===== config.mk =====
export PLATFORM = ihp-sg13g2
export DESIGN_NAME = rf_wb_arbiter
export DESIGN_NICKNAME = d
export VERILOG_FILES = /design/src/rtl/rf_wb_arbiter.sv
export SDC_FILE = /design/constraint.sdc
export NUM_CORES = 1
export LEC_CHECK = 0
export ABC_AREA = 1
export BUFFER_PORTS_ARGS = -buffer_cell sg13g2_buf_2
export CAP_MARGIN = 5
export CELL_PAD_IN_SITES_DETAIL_PLACEMENT = 1
export CELL_PAD_IN_SITES_GLOBAL_PLACEMENT = 1
export CORE_UTILIZATION = 41
export DETAILED_ROUTE_END_ITERATION = 8
export GPL_TIMING_DRIVEN = 0
export PLACE_DENSITY_LB_ADDON = 0.1
export SLEW_MARGIN = 20
export SYNTH_ARGS = -nofsm -noshare
export SYNTH_HDL_FRONTEND = slang
export SYNTH_SLANG_ARGS = --single-unit

===== constraint.sdc =====
create_clock -name clk -period 1.4 [get_ports clk]
set_input_delay 0.07 -clock clk [delete_from_list [all_inputs] [get_ports clk]]
set_output_delay 0.07 -clock clk [all_outputs]
set_load 0.02 [all_outputs]

===== src/rtl/rf_wb_arbiter.sv =====
// ---------------------------------------------------------------------------
// rf_wb_arbiter
//
// Shares the register file's single synchronous write port between the
// fixed-latency ALU writeback and the variable-latency LSU/MUL writeback. It
// also keeps a scoreboard of registers that have a long-latency write in
// flight, so decode can be held on RAW/WAW hazards.
//
// The ALU normally owns the write slot. An LSU beat that loses the slot is
// parked in a one-entry hold buffer. If a parked result waits STARVE_MAX
// cycles, the ALU pipe is frozen for one cycle so the buffer can drain.
//
// Parameters
//   XLEN        write data width
//   STARVE_MAX  cycles a held LSU result may wait before the ALU is frozen (>=1)
//
// Ports
//   clk, rst                      clock; synchronous active-high reset
//   alu_valid/alu_rd/alu_wdata    ALU writeback beat (no backpressure)
//   alu_stall                     freeze ALU/EX; alu_* ignored while high
//   lsu_valid/lsu_rd/lsu_wdata    LSU writeback beat offered
//   lsu_ready                     LSU beat accepted when valid && ready
//   iss_valid/iss_rs1/iss_rs2/
//   iss_rd/iss_long               instruction presented by decode
//   iss_stall                     decode must hold; instruction not issued
//   rf_we/rf_rd/rf_wdata          registered regfile write port
// ---------------------------------------------------------------------------
module rf_wb_arbiter #(
  parameter int XLEN       = 32,
  parameter int STARVE_MAX = 4
) (
  input  logic            clk,
  input  logic            rst,
  // ALU writeback
  input  logic            alu_valid,
  input  logic [4:0]      alu_rd,
  input  logic [XLEN-1:0] alu_wdata,
  output logic            alu_stall,
  // LSU/MUL writeback
  input  logic            lsu_valid,
  output logic            lsu_ready,
  input  logic [4:0]      lsu_rd,
  input  logic [XLEN-1:0] lsu_wdata,
  // Issue
  input  logic            iss_valid,
  input  logic [4:0]      iss_rs1,
  input  logic [4:0]      iss_rs2,
  input  logic [4:0]      iss_rd,
  input  logic            iss_long,
  output logic            iss_stall,
  // Regfile write port
  output logic            rf_we,
  output logic [4:0]      rf_rd,
  output logic [XLEN-1:0] rf_wdata
);

  localparam int CW = (STARVE_MAX < 1) ? 1 : $clog2(STARVE_MAX + 1);
  localparam logic [CW-1:0] STARVE_LIM = CW'(STARVE_MAX);

  // Who owns the write slot this cycle.
  typedef enum logic [1:0] {
    SRC_NONE,
    SRC_ALU,
    SRC_HOLD,
    SRC_LSU
  } src_e;

  // ---------------------------------------------------------------------------
  // State
  // ---------------------------------------------------------------------------
  logic            r_hold_v;
  logic [4:0]      r_hold_rd;
  logic [XLEN-1:0] r_hold_data;
  logic [CW-1:0]   r_starve_cnt;
  // Bit 0 is kept at zero so x0 can be looked up like any other register.
  logic [31:0]     r_pend;
  logic            r_rf_we;
  logic [4:0]      r_rf_rd;
  logic [XLEN-1:0] r_rf_wdata;
  // Set when the write currently on rf_* came from the LSU side (direct or
  // through hold); only those writes retire scoreboard entries.
  logic            r_rf_from_lsu;

  // ---------------------------------------------------------------------------
  // Combinational decode
  // ---------------------------------------------------------------------------
  logic            w_alu_stall;
  logic            w_lsu_ready;
  logic            w_lsu_acc;
  logic            w_iss_stall;
  logic            w_iss_fire;
  src_e            w_src;
  logic [4:0]      w_wr_rd;
  logic [XLEN-1:0] w_wr_data;
  logic            w_hold_drain;
  logic            w_hold_fill;
  logic [CW-1:0]   w_starve_nxt;
  logic [31:0]     w_pend_nxt;

  assign w_lsu_ready = !r_hold_v;
  assign w_alu_stall = r_hold_v && (r_starve_cnt == STARVE_LIM);
  assign w_lsu_acc   = lsu_valid && w_lsu_ready;

  // r_pend[0] is always zero, so x0 never causes a hazard.
  assign w_iss_stall = iss_valid &&
                       (r_pend[iss_rs1] || r_pend[iss_rs2] || r_pend[iss_rd]);
  assign w_iss_fire  = iss_valid && !w_iss_stall && iss_long && (iss_rd != 5'd0);

  // Write-slot selection, highest priority first.
  always_comb begin
    // NOTE: every signal driven here gets a default first, so no path leaves
    // one unassigned and no latch is inferred.
    w_src     = SRC_NONE;
    w_wr_rd   = r_rf_rd;
    w_wr_data = r_rf_wdata;
    if (w_alu_stall) begin
      // Starved hold entry wins; the ALU beat is ignored this cycle.
      w_src     = SRC_HOLD;
      w_wr_rd   = r_hold_rd;
      w_wr_data = r_hold_data;
    end else if (alu_valid && (alu_rd != 5'd0)) begin
      w_src     = SRC_ALU;
      w_wr_rd   = alu_rd;
      w_wr_data = alu_wdata;
    end else if (r_hold_v) begin
      w_src     = SRC_HOLD;
      w_wr_rd   = r_hold_rd;
      w_wr_data = r_hold_data;
    end else if (w_lsu_acc && (lsu_rd != 5'd0)) begin
      // Straight through, bypassing the hold buffer.
      w_src     = SRC_LSU;
      w_wr_rd   = lsu_rd;
      w_wr_data = lsu_wdata;
    end
  end

  assign w_hold_drain = (w_src == SRC_HOLD);
  // An accepted, non-x0 LSU beat that lost the slot to the ALU. Hold is empty
  // whenever an LSU beat is accepted, so this never collides with a drain.
  assign w_hold_fill  = (w_src == SRC_ALU) && w_lsu_acc && (lsu_rd != 5'd0);

  // Waiting time of the held entry; restarts whenever hold is empty or drains.
  always_comb begin
    w_starve_nxt = '0;
    if (r_hold_v && !w_hold_drain) begin
      if (r_starve_cnt != STARVE_LIM) begin
        w_starve_nxt = r_starve_cnt + CW'(1);
      end else begin
        w_starve_nxt = r_starve_cnt;
      end
    end
  end

  // Scoreboard update. The LSU write on rf_* commits at the coming edge, so its
  // pend bit is retired at that same edge. The WAW check on iss_rd keeps the
  // set and the clear off the same register.
  always_comb begin
    w_pend_nxt = r_pend;
    if (r_rf_we && r_rf_from_lsu) begin
      w_pend_nxt[r_rf_rd] = 1'b0;
    end
    if (w_iss_fire) begin
      w_pend_nxt[iss_rd] = 1'b1;
    end
    w_pend_nxt[0] = 1'b0;
  end

  // ---------------------------------------------------------------------------
  // Sequential state
  // ---------------------------------------------------------------------------
  // NOTE: state is updated with non-blocking assignments so every flop samples
  // values from before the edge, independent of statement order.
  always_ff @(posedge clk) begin
    if (rst) begin
      r_hold_v      <= 1'b0;
      r_starve_cnt  <= '0;
      r_pend        <= '0;
      r_rf_we       <= 1'b0;
      r_rf_rd       <= 5'd0;
      r_rf_wdata    <= '0;
      r_rf_from_lsu <= 1'b0;
    end else begin
      r_starve_cnt  <= w_starve_nxt;
      r_pend        <= w_pend_nxt;
      r_rf_we       <= (w_src != SRC_NONE);
      r_rf_from_lsu <= (w_src == SRC_HOLD) || (w_src == SRC_LSU);
      if (w_src != SRC_NONE) begin
        r_rf_rd    <= w_wr_rd;
        r_rf_wdata <= w_wr_data;
      end
      if (w_hold_fill) begin
        r_hold_v <= 1'b1;
      end else if (w_hold_drain) begin
        r_hold_v <= 1'b0;
      end
    end
  end

  // NOTE: the hold payload has no reset; it is only ever read while r_hold_v
  // is set, and r_hold_v is reset, so clearing the data flops buys nothing.
  always_ff @(posedge clk) begin
    if (w_hold_fill) begin
      r_hold_rd   <= lsu_rd;
      r_hold_data <= lsu_wdata;
    end
  end

  // ---------------------------------------------------------------------------
  // Outputs
  // ---------------------------------------------------------------------------
  assign alu_stall = w_alu_stall;
  assign lsu_ready = w_lsu_ready;
  assign iss_stall = w_iss_stall;
  assign rf_we     = r_rf_we;
  assign rf_rd     = r_rf_rd;
  assign rf_wdata  = r_rf_wdata;

endmodule


# Yosys cells after proc, flatten, opt, wreduce, memory -nomap -nowiden

Index checks and enable logic that the tools add are counted.

Order comparisons: 6
Multiplexer cells: 26
Equality and inequality tests: 5
Reductions and logical operators: 28
Bitwise logic cells: 4
$add $sub $neg: 1

Operator list:

| kind                  | number |
|---|---|
| $mux W32              | 6 |
| $and A32 B32 Y32      | 1 |
| $not A32 Y32          | 1 |
| $or A32 B32 Y32       | 1 |
| $lt A5 B6 Y1 const B  | 4 |
| $mux W5               | 4 |
| $bmux W1 S5           | 3 |
| $reduce_bool A5 Y1    | 3 |
| $logic_and A1 B1 Y1   | 14 |
| $demux W1 S5          | 2 |
| $ge A5 B1 Y1 const B  | 2 |
| $mux W2               | 4 |
| $mux W1               | 7 |
| $eq A2 B2 Y1 const B  | 2 |
| $reduce_bool A2 Y1    | 2 |
| $reduce_bool A4 Y1    | 1 |
| $add A3 B1 Y3 const B | 1 |
| $eq A3 B3 Y1 const B  | 1 |
| $logic_not A1 Y1      | 3 |
| $logic_or A1 B1 Y1    | 3 |
| $ne A3 B3 Y1 const B  | 1 |
| $eq A2 B1 Y1 const B  | 1 |
| $reduce_and A2 Y1     | 1 |
| $reduce_or A2 Y1      | 1 |
| $not A1 Y1            | 1 |

Input bits: 95
Word-level logic and storage cells: 80
Flip-flop bits (word level): 112
Output and inout bits: 41

# Depth between registers and ports, before layout

Gate-level depths: netlist (run 1).

Depth after elaboration: 12
Mapped depth: 16
Mapped depth without buffers: 13

# Worst setup path after synthesis (run 1)

No wires, ideal clock.

Kind: register to register
Start: reg r_hold_v
End: reg r_rf_wdata[10], in the netlist rf_wdata[10]
Setup slack: 0.281 ns
Setup time: 0.128 ns
Data arrival time: 0.991 ns
Stages on the path, launching flop included: 12
Path buffers: 2
Data required time: 1.272 ns
Clock period less this slack: 1.119 ns
Cell sequence: dfrbpq_1 > inv_1 > nand2_1 > a21oi_1 > nor2_1 > nand2_2 > inv_1 > nor2_1 > buf_4 > buf_2 > nand3_1 > o21ai_1

Longest elaborated chain between the ends: 9
Elaborated cells between the ends (all ways): 14
Classes of those cells: 7 x mux; 7 x reduce/logical

Ends and longest elaborated chain:

| what                                 | RTL line | source |
|---|---|---|
| start, declared                      | 71       | `logic r_hold_v;` |
| start signal, assigned               | 175      | `r_hold_v <= 1'b0;` |
| start signal, assigned               | 192      | `r_hold_v <= 1'b1;` |
| start signal, assigned               | 194      | `r_hold_v <= 1'b0;` |
| $logic_not A1 Y1 *                   | 100      | `assign w_lsu_ready = !r_hold_v;` |
| via lsu_ready                        | 41       | `output logic lsu_ready,` |
| $logic_and A1 B1 Y1 *                | 102      | `assign w_lsu_acc = lsu_valid && w_lsu_ready;` |
| $logic_and A1 B1 Y1 *                | 129      | `end else if (w_lsu_acc && (lsu_rd != 5'd0)) begin` |
| $mux W2                              | 129      |  |
| $mux W2                              | 125      | `end else if (r_hold_v) begin` |
| $mux W2                              | 121      | `end else if (alu_valid && (alu_rd != 5'd0)) begin` |
| $mux W2                              | 116      | `if (w_alu_stall) begin` |
| $reduce_bool A2 Y1                   | 187      | `if (w_src != SRC_NONE) begin` |
| $reduce_and A2 Y1 (no source line) * | -        |  |
| end signal, assigned                 | 189      | `r_rf_wdata <= w_wr_data;` |
| end, declared                        | 79       | `logic [XLEN-1:0] r_rf_wdata;` |

Mark *: on every way through the listed nets, which the timed path passes. The rest lies on a longest branch.
A chain may end at the register's enable or synchronous reset.

# Worst setup path after layout (run 1)

Start: reg r_pend[22]
End: out iss_stall

Longest elaborated chain between the ends: 5
Elaborated cells between the ends (all ways): 9
Classes of those cells: 6 x mux; 3 x reduce/logical

Ends and longest elaborated chain:

| what                          | RTL line | source |
|---|---|---|
| start, declared               | 76       | `logic [31:0] r_pend;` |
| start signal, assigned        | 184      | `r_pend <= w_pend_nxt;` |
| $bmux W1 S5                   | 106      | `(r_pend[iss_rs1] \|\| r_pend[iss_rs2] \|\| r_pend[iss_rd]);` |
| $mux W1 (implied by the code) | 106      |  |
| $logic_or A1 B1 Y1            | 106      |  |
| $logic_or A1 B1 Y1 *          | 106      |  |
| $logic_and A1 B1 Y1 *         | 105      | `assign w_iss_stall = iss_valid &&` |
| end, declared                 | 50       | `output logic iss_stall,` |

Mark *: on every way between the ends. The rest lies on a longest branch, timed or not. The select of a mux whose other input is x is not followed.

==> results.sh, run 1 <==
export IMPL_run_status="complete, but fails checks"
export IMPL_violations="fanout limit, setup timing"
export IMPL_first_iter_violations=409
export IMPL_rsz0062_at_grt="yes"
export IMPL_max_clock_freq_mhz=645.2
export IMPL_synthToLayoutAreaGrowth_pct=35.80
export IMPL_ant_nets=0
export IMPL_ff2ff_setup_slack_ps=-120
export IMPL_grt_pass1_vias=7715
export IMPL_grt_pass1_wl_um=55840
export IMPL_cts_tree="done"
export IMPL_path_max_fanout=3
export IMPL_yosysSeqAreaShare=0.4240
export IMPL_worstRegToRegCells=15
export IMPL_hold_depth=5
export IMPL_p_total_mw=8.817
export IMPL_dieArea_sq_um=44890
export IMPL_place_detailed_hpwl_um=28360
export IMPL_first_pass_iters=5
export IMPL_hp_start="alu_wdata[2]"
export IMPL_n_antenna_cell=0
export IMPL_clk_latency_ps=300
export IMPL_nets=1368
export IMPL_syn_cell_area_sq_um=12830
export IMPL_cts_clk_slew_worst_paths_ps=30
export IMPL_critPathLaunchType="flop"
export IMPL_setup_tns_ps=-1996
export IMPL_vdd_ir_drop_max_mv=19.17
export IMPL_maxSlewHeadroom=0.8774
export IMPL_synth_cells=901
export IMPL_grt_usage=0.1100
export IMPL_hp_class="input port to flop"
export IMPL_post_route_util=0.5687
export IMPL_cts_buffers=17
export IMPL_remaining_drc_errors=0
export IMPL_grt_max_degree=17
export IMPL_gp_congestion=0.5655
export IMPL_r2r_end="r_pend[28]$_SDFF_PP0_"
export IMPL_worst_ep_required_time_ps=1330
export IMPL_nFillCells=2128
export IMPL_io_pins=136
export IMPL_coreArea_sq_um=30630
export IMPL_vias=7254
export IMPL_worstSetupEndpointType="primary output"
export IMPL_p_leak_nw=829.7
export IMPL_hold_end="rf_wdata[2]$_SDFFE_PP0P_"
export IMPL_vias_per_cell=5.703
export IMPL_io_buffers=127
export IMPL_setup_viol=31
export IMPL_drv_fanout=1
export IMPL_die_h_um=211.9
export IMPL_h_tree_depth=4
export IMPL_period_share=1.107
export IMPL_hold_viol=0
export IMPL_max_cap_violations=0
export IMPL_skew_ps=3.174
export IMPL_clock_path_buffers=2
export IMPL_yosys_warnings=1
export IMPL_worst_pin_slew_ps=307.4
export IMPL_gr_total_overflow=0
export IMPL_r2r_start="r_pend[22]$_SDFF_PP0_"
export IMPL_cts_sinks=111
export IMPL_finalWorstSetupSlack_ps=-150.0
export IMPL_fp_dieW_um=211.9
export IMPL_synth_cell_types=27
export IMPL_cts_root_buf="buf_8"
export IMPL_rows=46
export IMPL_antenna_found_initial=0
export IMPL_period_needed_ps=1550
export IMPL_power_density_nw_per_um2=506.2
export IMPL_yosys_register_bits=111
export IMPL_criticalPathCategory="flop to primary output"
export IMPL_wl_um=36960
export IMPL_final_layout_size_suffix_gt1_frac=0.2775
export IMPL_start_util=0.4187
export IMPL_final_max_slew_viol_count=0
export IMPL_num_tap_cells=0
export IMPL_wl_per_cell_um=29.06
export IMPL_critPathArrivalTime_ps=1480
export IMPL_postSynthAreaPerCell_sq_um=14.24
-- cell type report --
class                   instances  area, sq um  share of cell area
multi-input cells             635         5978              0.3432
flip-flops and latches        111         5490              0.3152
repair buffers                243         2787              0.1600
plain buffers                  66         1058             0.06073
tie cells                     111        805.6             0.04625
clock buffers                  17        749.3             0.04302
inverters                      88        544.3             0.03125
clock inverters                 1        5.443           0.0003125
-- cell usage in the layout (no fill, tap or decap), types with 2 or more instances in the layout --
master / count
buf_2: 161
nand2_1: 147
nand3_1: 127
tiehi: 111
o21ai_1: 87
dfrbpq_1: 82
inv_1: 69
buf_1: 61
a21oi_1: 49
nand2_2: 46
nor2_1: 38
dlygate4sd3_1: 38
nand4_1: 36
mux2_1: 35
nand2b_1: 30
buf_16: 29
dfrbpq_2: 29
nor2_2: 24
buf_8: 24
inv_2: 14
buf_4: 13
inv_4: 5
a21oi_2: 5
nor3_1: 4
nor2b_1: 2
nor2b_2: 2
nor4_1: 2
-- cell families after synthesis --
family | synth area share
flip-flops | 0.4240
other | 0.0005659
buffers and inverters | 0.1167
AO/OA/AOI/OAI | 0.1002
AND/OR/NAND/NOR | 0.3080
multiplexers | 0.04951
XOR/XNOR | 0.001132
-- worst max path at each step --
stage / endpoint / from / slack (ps) / cells after the start
floorplan: rf_wdata[10]$_SDFFE_PP0P_ / r_hold_v$_SDFFE_PP0P_ / 280 / 11
global placement: r_pend[28]$_SDFF_PP0_ / iss_rd[0] / -140 / 17
detailed placement: r_pend[28]$_SDFF_PP0_ / iss_rd[0] / -840 / 20
CTS: iss_stall / r_pend[6]$_SDFF_PP0_ / -150 / 14
global route: iss_stall / r_pend[3]$_SDFF_PP0_ / -240 / 14
finish: iss_stall / r_pend[22]$_SDFF_PP0_ / -150 / 14
-- synth_stat cells, drive strengths merged --
cell type | number | share of area
a21oi | 54 | 0.039
dfrbpq | 111 | 0.42
o21ai | 87 | 0.062
xor2 | 1 | 0.0011
nand3 | 127 | 0.090
nand2b | 30 | 0.021
nand2 | 193 | 0.12
nand4 | 36 | 0.031
nor3 | 4 | 0.0028
nor4 | 2 | 0.0017
mux2 | 35 | 0.050
nor2 | 62 | 0.040
tiehi | 1 | 0.00057
nor2b | 4 | 0.0031
buf | 66 | 0.077
inv | 88 | 0.040
-- state kept, by name (all words and copies together), names as in the netlist --
name           count
rf_rd              5
r_rf_from_lsu      1
r_hold_rd          5
r_starve_cnt       3
r_hold_v           1
rf_wdata          32
r_pend            31
r_hold_data       32
rf_we              1
-- per-stage QoR --
stage / cells / cell area (sq um) / setup WS [ps] / hold WS, ps
2_1_floorplan: 1011 / 13620 / 280.9 / 192.8
3_3_place_gp: 1138 / 14780 / -141.9 / 262.8
3_5_place_dp: 1190 / 15150 / -843.5 / 273.3
4_1_cts: 1263 / 17000 / -153.9 / 34.42
5_1_grt: 1272 / 17420 / -241.1 / 45.60
6_report: 1272 / 17420 / -150.0 / 56.81
-- critical path, stage by stage, from the launching register on --
cell and delay (ps):
dfrbpq_2 220, nand2_2 50, nand2_2 50, nor2_2 60, nor2_2 40, nor2_2 80, nand2_2 60, nor2_2 100
nand2_2 70, nor2b_2 70, buf_8 90, buf_16 70, buf_16 60, a21oi_2 60, buf_8 90
-- where the power goes --
part / total [mW] / internal [mW] / switching [mW]
combinational: 1.40 / 0.721 / 0.677
sequential: 4.78 / 4.66 / 0.117
clock: 2.64 / 1.71 / 0.922
total: 8.82 / 7.10 / 1.72
-- per-layer routing --
layer / GRT usage / wire (um) / up-vias / share of wire
Metal1: - / - / 3702 / -
Metal2: 0.2944 / 21050 / 3396 / 0.57
Metal3: 0.1586 / 14830 / 152 / 0.40
Metal4: 0.002070 / 1030 / 4 / 0.028
Metal5: 0 / 47 / - / 0.0013
-- what timing repair did --
action / CTS / global route
endpoints found under the hold margin: 38 / 0
cloned: 0 / 0
setup buffers: 17 / 10
pin swaps: 18 / 44
setup endpoints to repair: 59 / 85
gates resized for setup: 79 / 61
hold buffers: 38 / 0
Note: power is estimated with default switching activity, not from simulation.
==> run 2, diff against run 1 <==
- PLACE_DENSITY_LB_ADDON: 0.1 -> 0.3
==> results.sh, run 2 (synthesis results as in run 1) <==
export IMPL_run_status="complete, but fails checks"
export IMPL_violations="fanout limit, setup timing"
export IMPL_first_pass_iters=5
export IMPL_wl_um=37520
export IMPL_drv_fanout=1
export IMPL_grt_use_metal3=0.1602
export IMPL_place_detailed_hpwl_um=28680
export IMPL_final_cell_mix="buf_2, nand2_1, nand3_1, tiehi, o21ai_1"
export IMPL_wl_metal2_um=21200
export IMPL_fp_dieW_um=211.9
export IMPL_post_route_util=0.5678
export IMPL_path_cells="buf_2 > buf_16 > nand2_2 > buf_1 > inv_4 > nand2_2 > nand2_2 > nor2_2 > nor2_2 > nor2_2 > nand2_2 > nor2_2 > nand2_2 > nor2b_2 > buf_8 > buf_16 > buf_16 > a21oi_2 > buf_8"
export IMPL_place_worst_setup_slack_ps=-692.5
export IMPL_vdd_ir_drop_max_mv=9.775
export IMPL_rsz0062_at_grt="yes"
export IMPL_antenna_found_initial=0
export IMPL_max_stage_delay_ps=240
export IMPL_p_total_mw=8.854
export IMPL_wl_per_cell_um=29.47
export IMPL_setup_viol=23
export IMPL_io_buffers=127
export IMPL_max_clock_freq_mhz=663.9
export IMPL_cts_sinks=111
export IMPL_skew_ps=17.68
export IMPL_final_max_slew_viol_count=0
export IMPL_instances_no_fill=1273
export IMPL_hold_viol=0
export IMPL_cpMostUsedCell="nand2_2"
export IMPL_route_metal3_wl_um=14940
export IMPL_grt_busiest_layer="Metal2"
export IMPL_cts_buffers=17
export IMPL_whs_ps=44.18
export IMPL_die_h_um=211.9
export IMPL_grtUsagemetal4=0.0006901
export IMPL_vias=7310
export IMPL_fin_area_sq_um=17390
export IMPL_critPathLaunchType="input port"
export IMPL_synthToLayoutAreaGrowth_pct=35.61
export IMPL_criticalPathCategory="input port to primary output"
export IMPL_remaining_drc_errors=0
export IMPL_wl_metal4_um=1380
export IMPL_clk_latency_ps=310
export IMPL_start_util=0.4187
export IMPL_grt_pass1_wl_um=55740
export IMPL_grt_util_metal2=0.2936
export IMPL_critPathArrivalTime_ps=1440
export IMPL_grt_pass1_vias=7628
export IMPL_clock_path_buffers=2
export IMPL_slowest_stage="buf_1"
export IMPL_nets=1369
export IMPL_power_density_nw_per_um2=509.1
export IMPL_grt_max_degree=17
export IMPL_setup_tns_ps=-961.8
export IMPL_finalWorstSetupSlack_ps=-106.3
export IMPL_num_tap_cells=0
export IMPL_mostFrequentLayoutCell="buf_2"
export IMPL_grt_usage=0.1099
export IMPL_vias_per_cell=5.742
export IMPL_n_antenna_cell=0
export IMPL_period_needed_ps=1506
export IMPL_max_cap_violations=0
export IMPL_worst_ep_required_time_ps=1330
export IMPL_maxSlewHeadroom=0.8538
export IMPL_rows=46
export IMPL_coreArea_sq_um=30630
export IMPL_io_pins=136
export IMPL_dpl_cell_count=1190
export IMPL_ant_nets=0
export IMPL_final_layout_size_suffix_gt1_frac=0.2757
export IMPL_p_leak_nw=821.5
export IMPL_h_tree_depth=4
export IMPL_worst_pin_slew_ps=366.5
export IMPL_cts_tree="done"
export IMPL_path_max_fanout=8
export IMPL_cts_root_buf="buf_8"
export IMPL_first_iter_violations=389
export IMPL_cts_clk_slew_worst_paths_ps=30
export IMPL_gr_total_overflow=0
export IMPL_worstSetupEndpointType="primary output"
export IMPL_gp_congestion=0.5792
export IMPL_dieArea_sq_um=44890
export IMPL_period_share=1.076
export IMPL_hp_class="input port to flop"
export IMPL_placed_area_sq_um=15150
==> run 2: cell count changes in the layout (fill, tap and decap cells not counted), moves of 3 or more <==
| cell | change |
|---|---|
| inv_2 | +5 |
| a21oi_1 | -4 |
| nor2_2 | -3 |
| inv_1 | -5 |
| nand2_1 | +7 |
| nand2_2 | -7 |
| nor2_1 | +3 |
| a21oi_2 | +4 |
| buf_1 | +4 |
==> run 2: power by group <==
part / switching, mW / internal, mW / total (mW)
Combinational: 0.693 / 0.735 / 1.43
Sequential: 0.123 / 4.67 / 4.79
Clock: 0.922 / 1.71 / 2.64
Total: 1.74 / 7.11 / 8.85
==> run 2: layer usage <==
metal | up-vias | part of all wire
Metal4 | 2 | 0.037
Metal2 | 3409 | 0.57
Metal1 | 3704 | -
Metal3 | 195 | 0.40
Metal5 | - | 0.000053
==> run 2: worst paths after layout <==
check                                                   from                           end  slack [ps]  cells after the start
worst min register to register  r_starve_cnt[0]$_SDFFE_PP0P_  r_starve_cnt[0]$_SDFFE_PP0P_         270                      1
worst max register to register         r_pend[28]$_SDFF_PP0_          r_pend[7]$_SDFF_PP0_         -90                     13
worst max-delay path                               iss_rd[0]                     iss_stall        -110                     19
worst min-delay path                            alu_wdata[2]      rf_wdata[2]$_SDFFE_PP0P_          40                      5
==> run 2: worst max-delay path, delay by kind of cell <==
kind                   cells  cell delay (ps)
buffers and inverters      8              790
and+or+nand+nor           10              510
AOI/OAI and AO/OA          1               60
==> run 2: timing repair <==
action,in CTS,in global routing
pin swaps,19,57
setup buffers,13,16
gates resized for setup,86,52
endpoints found under the hold margin,38,0
endpoints found under the setup margin,60,70
hold buffers,38,0
==> run 2: layout make-up <==
type	count	area, sq um
Inverter	88	553.4
Timing Repair Buffer	245	2794
Sequential cell	111	5494
Buffer	65	1027
Clock buffer	17	749.3
Multi-Input combinational cell	635	5964
Tie cell	111	805.6
Clock inverter	1	5.443
Fill cell	2148	13240
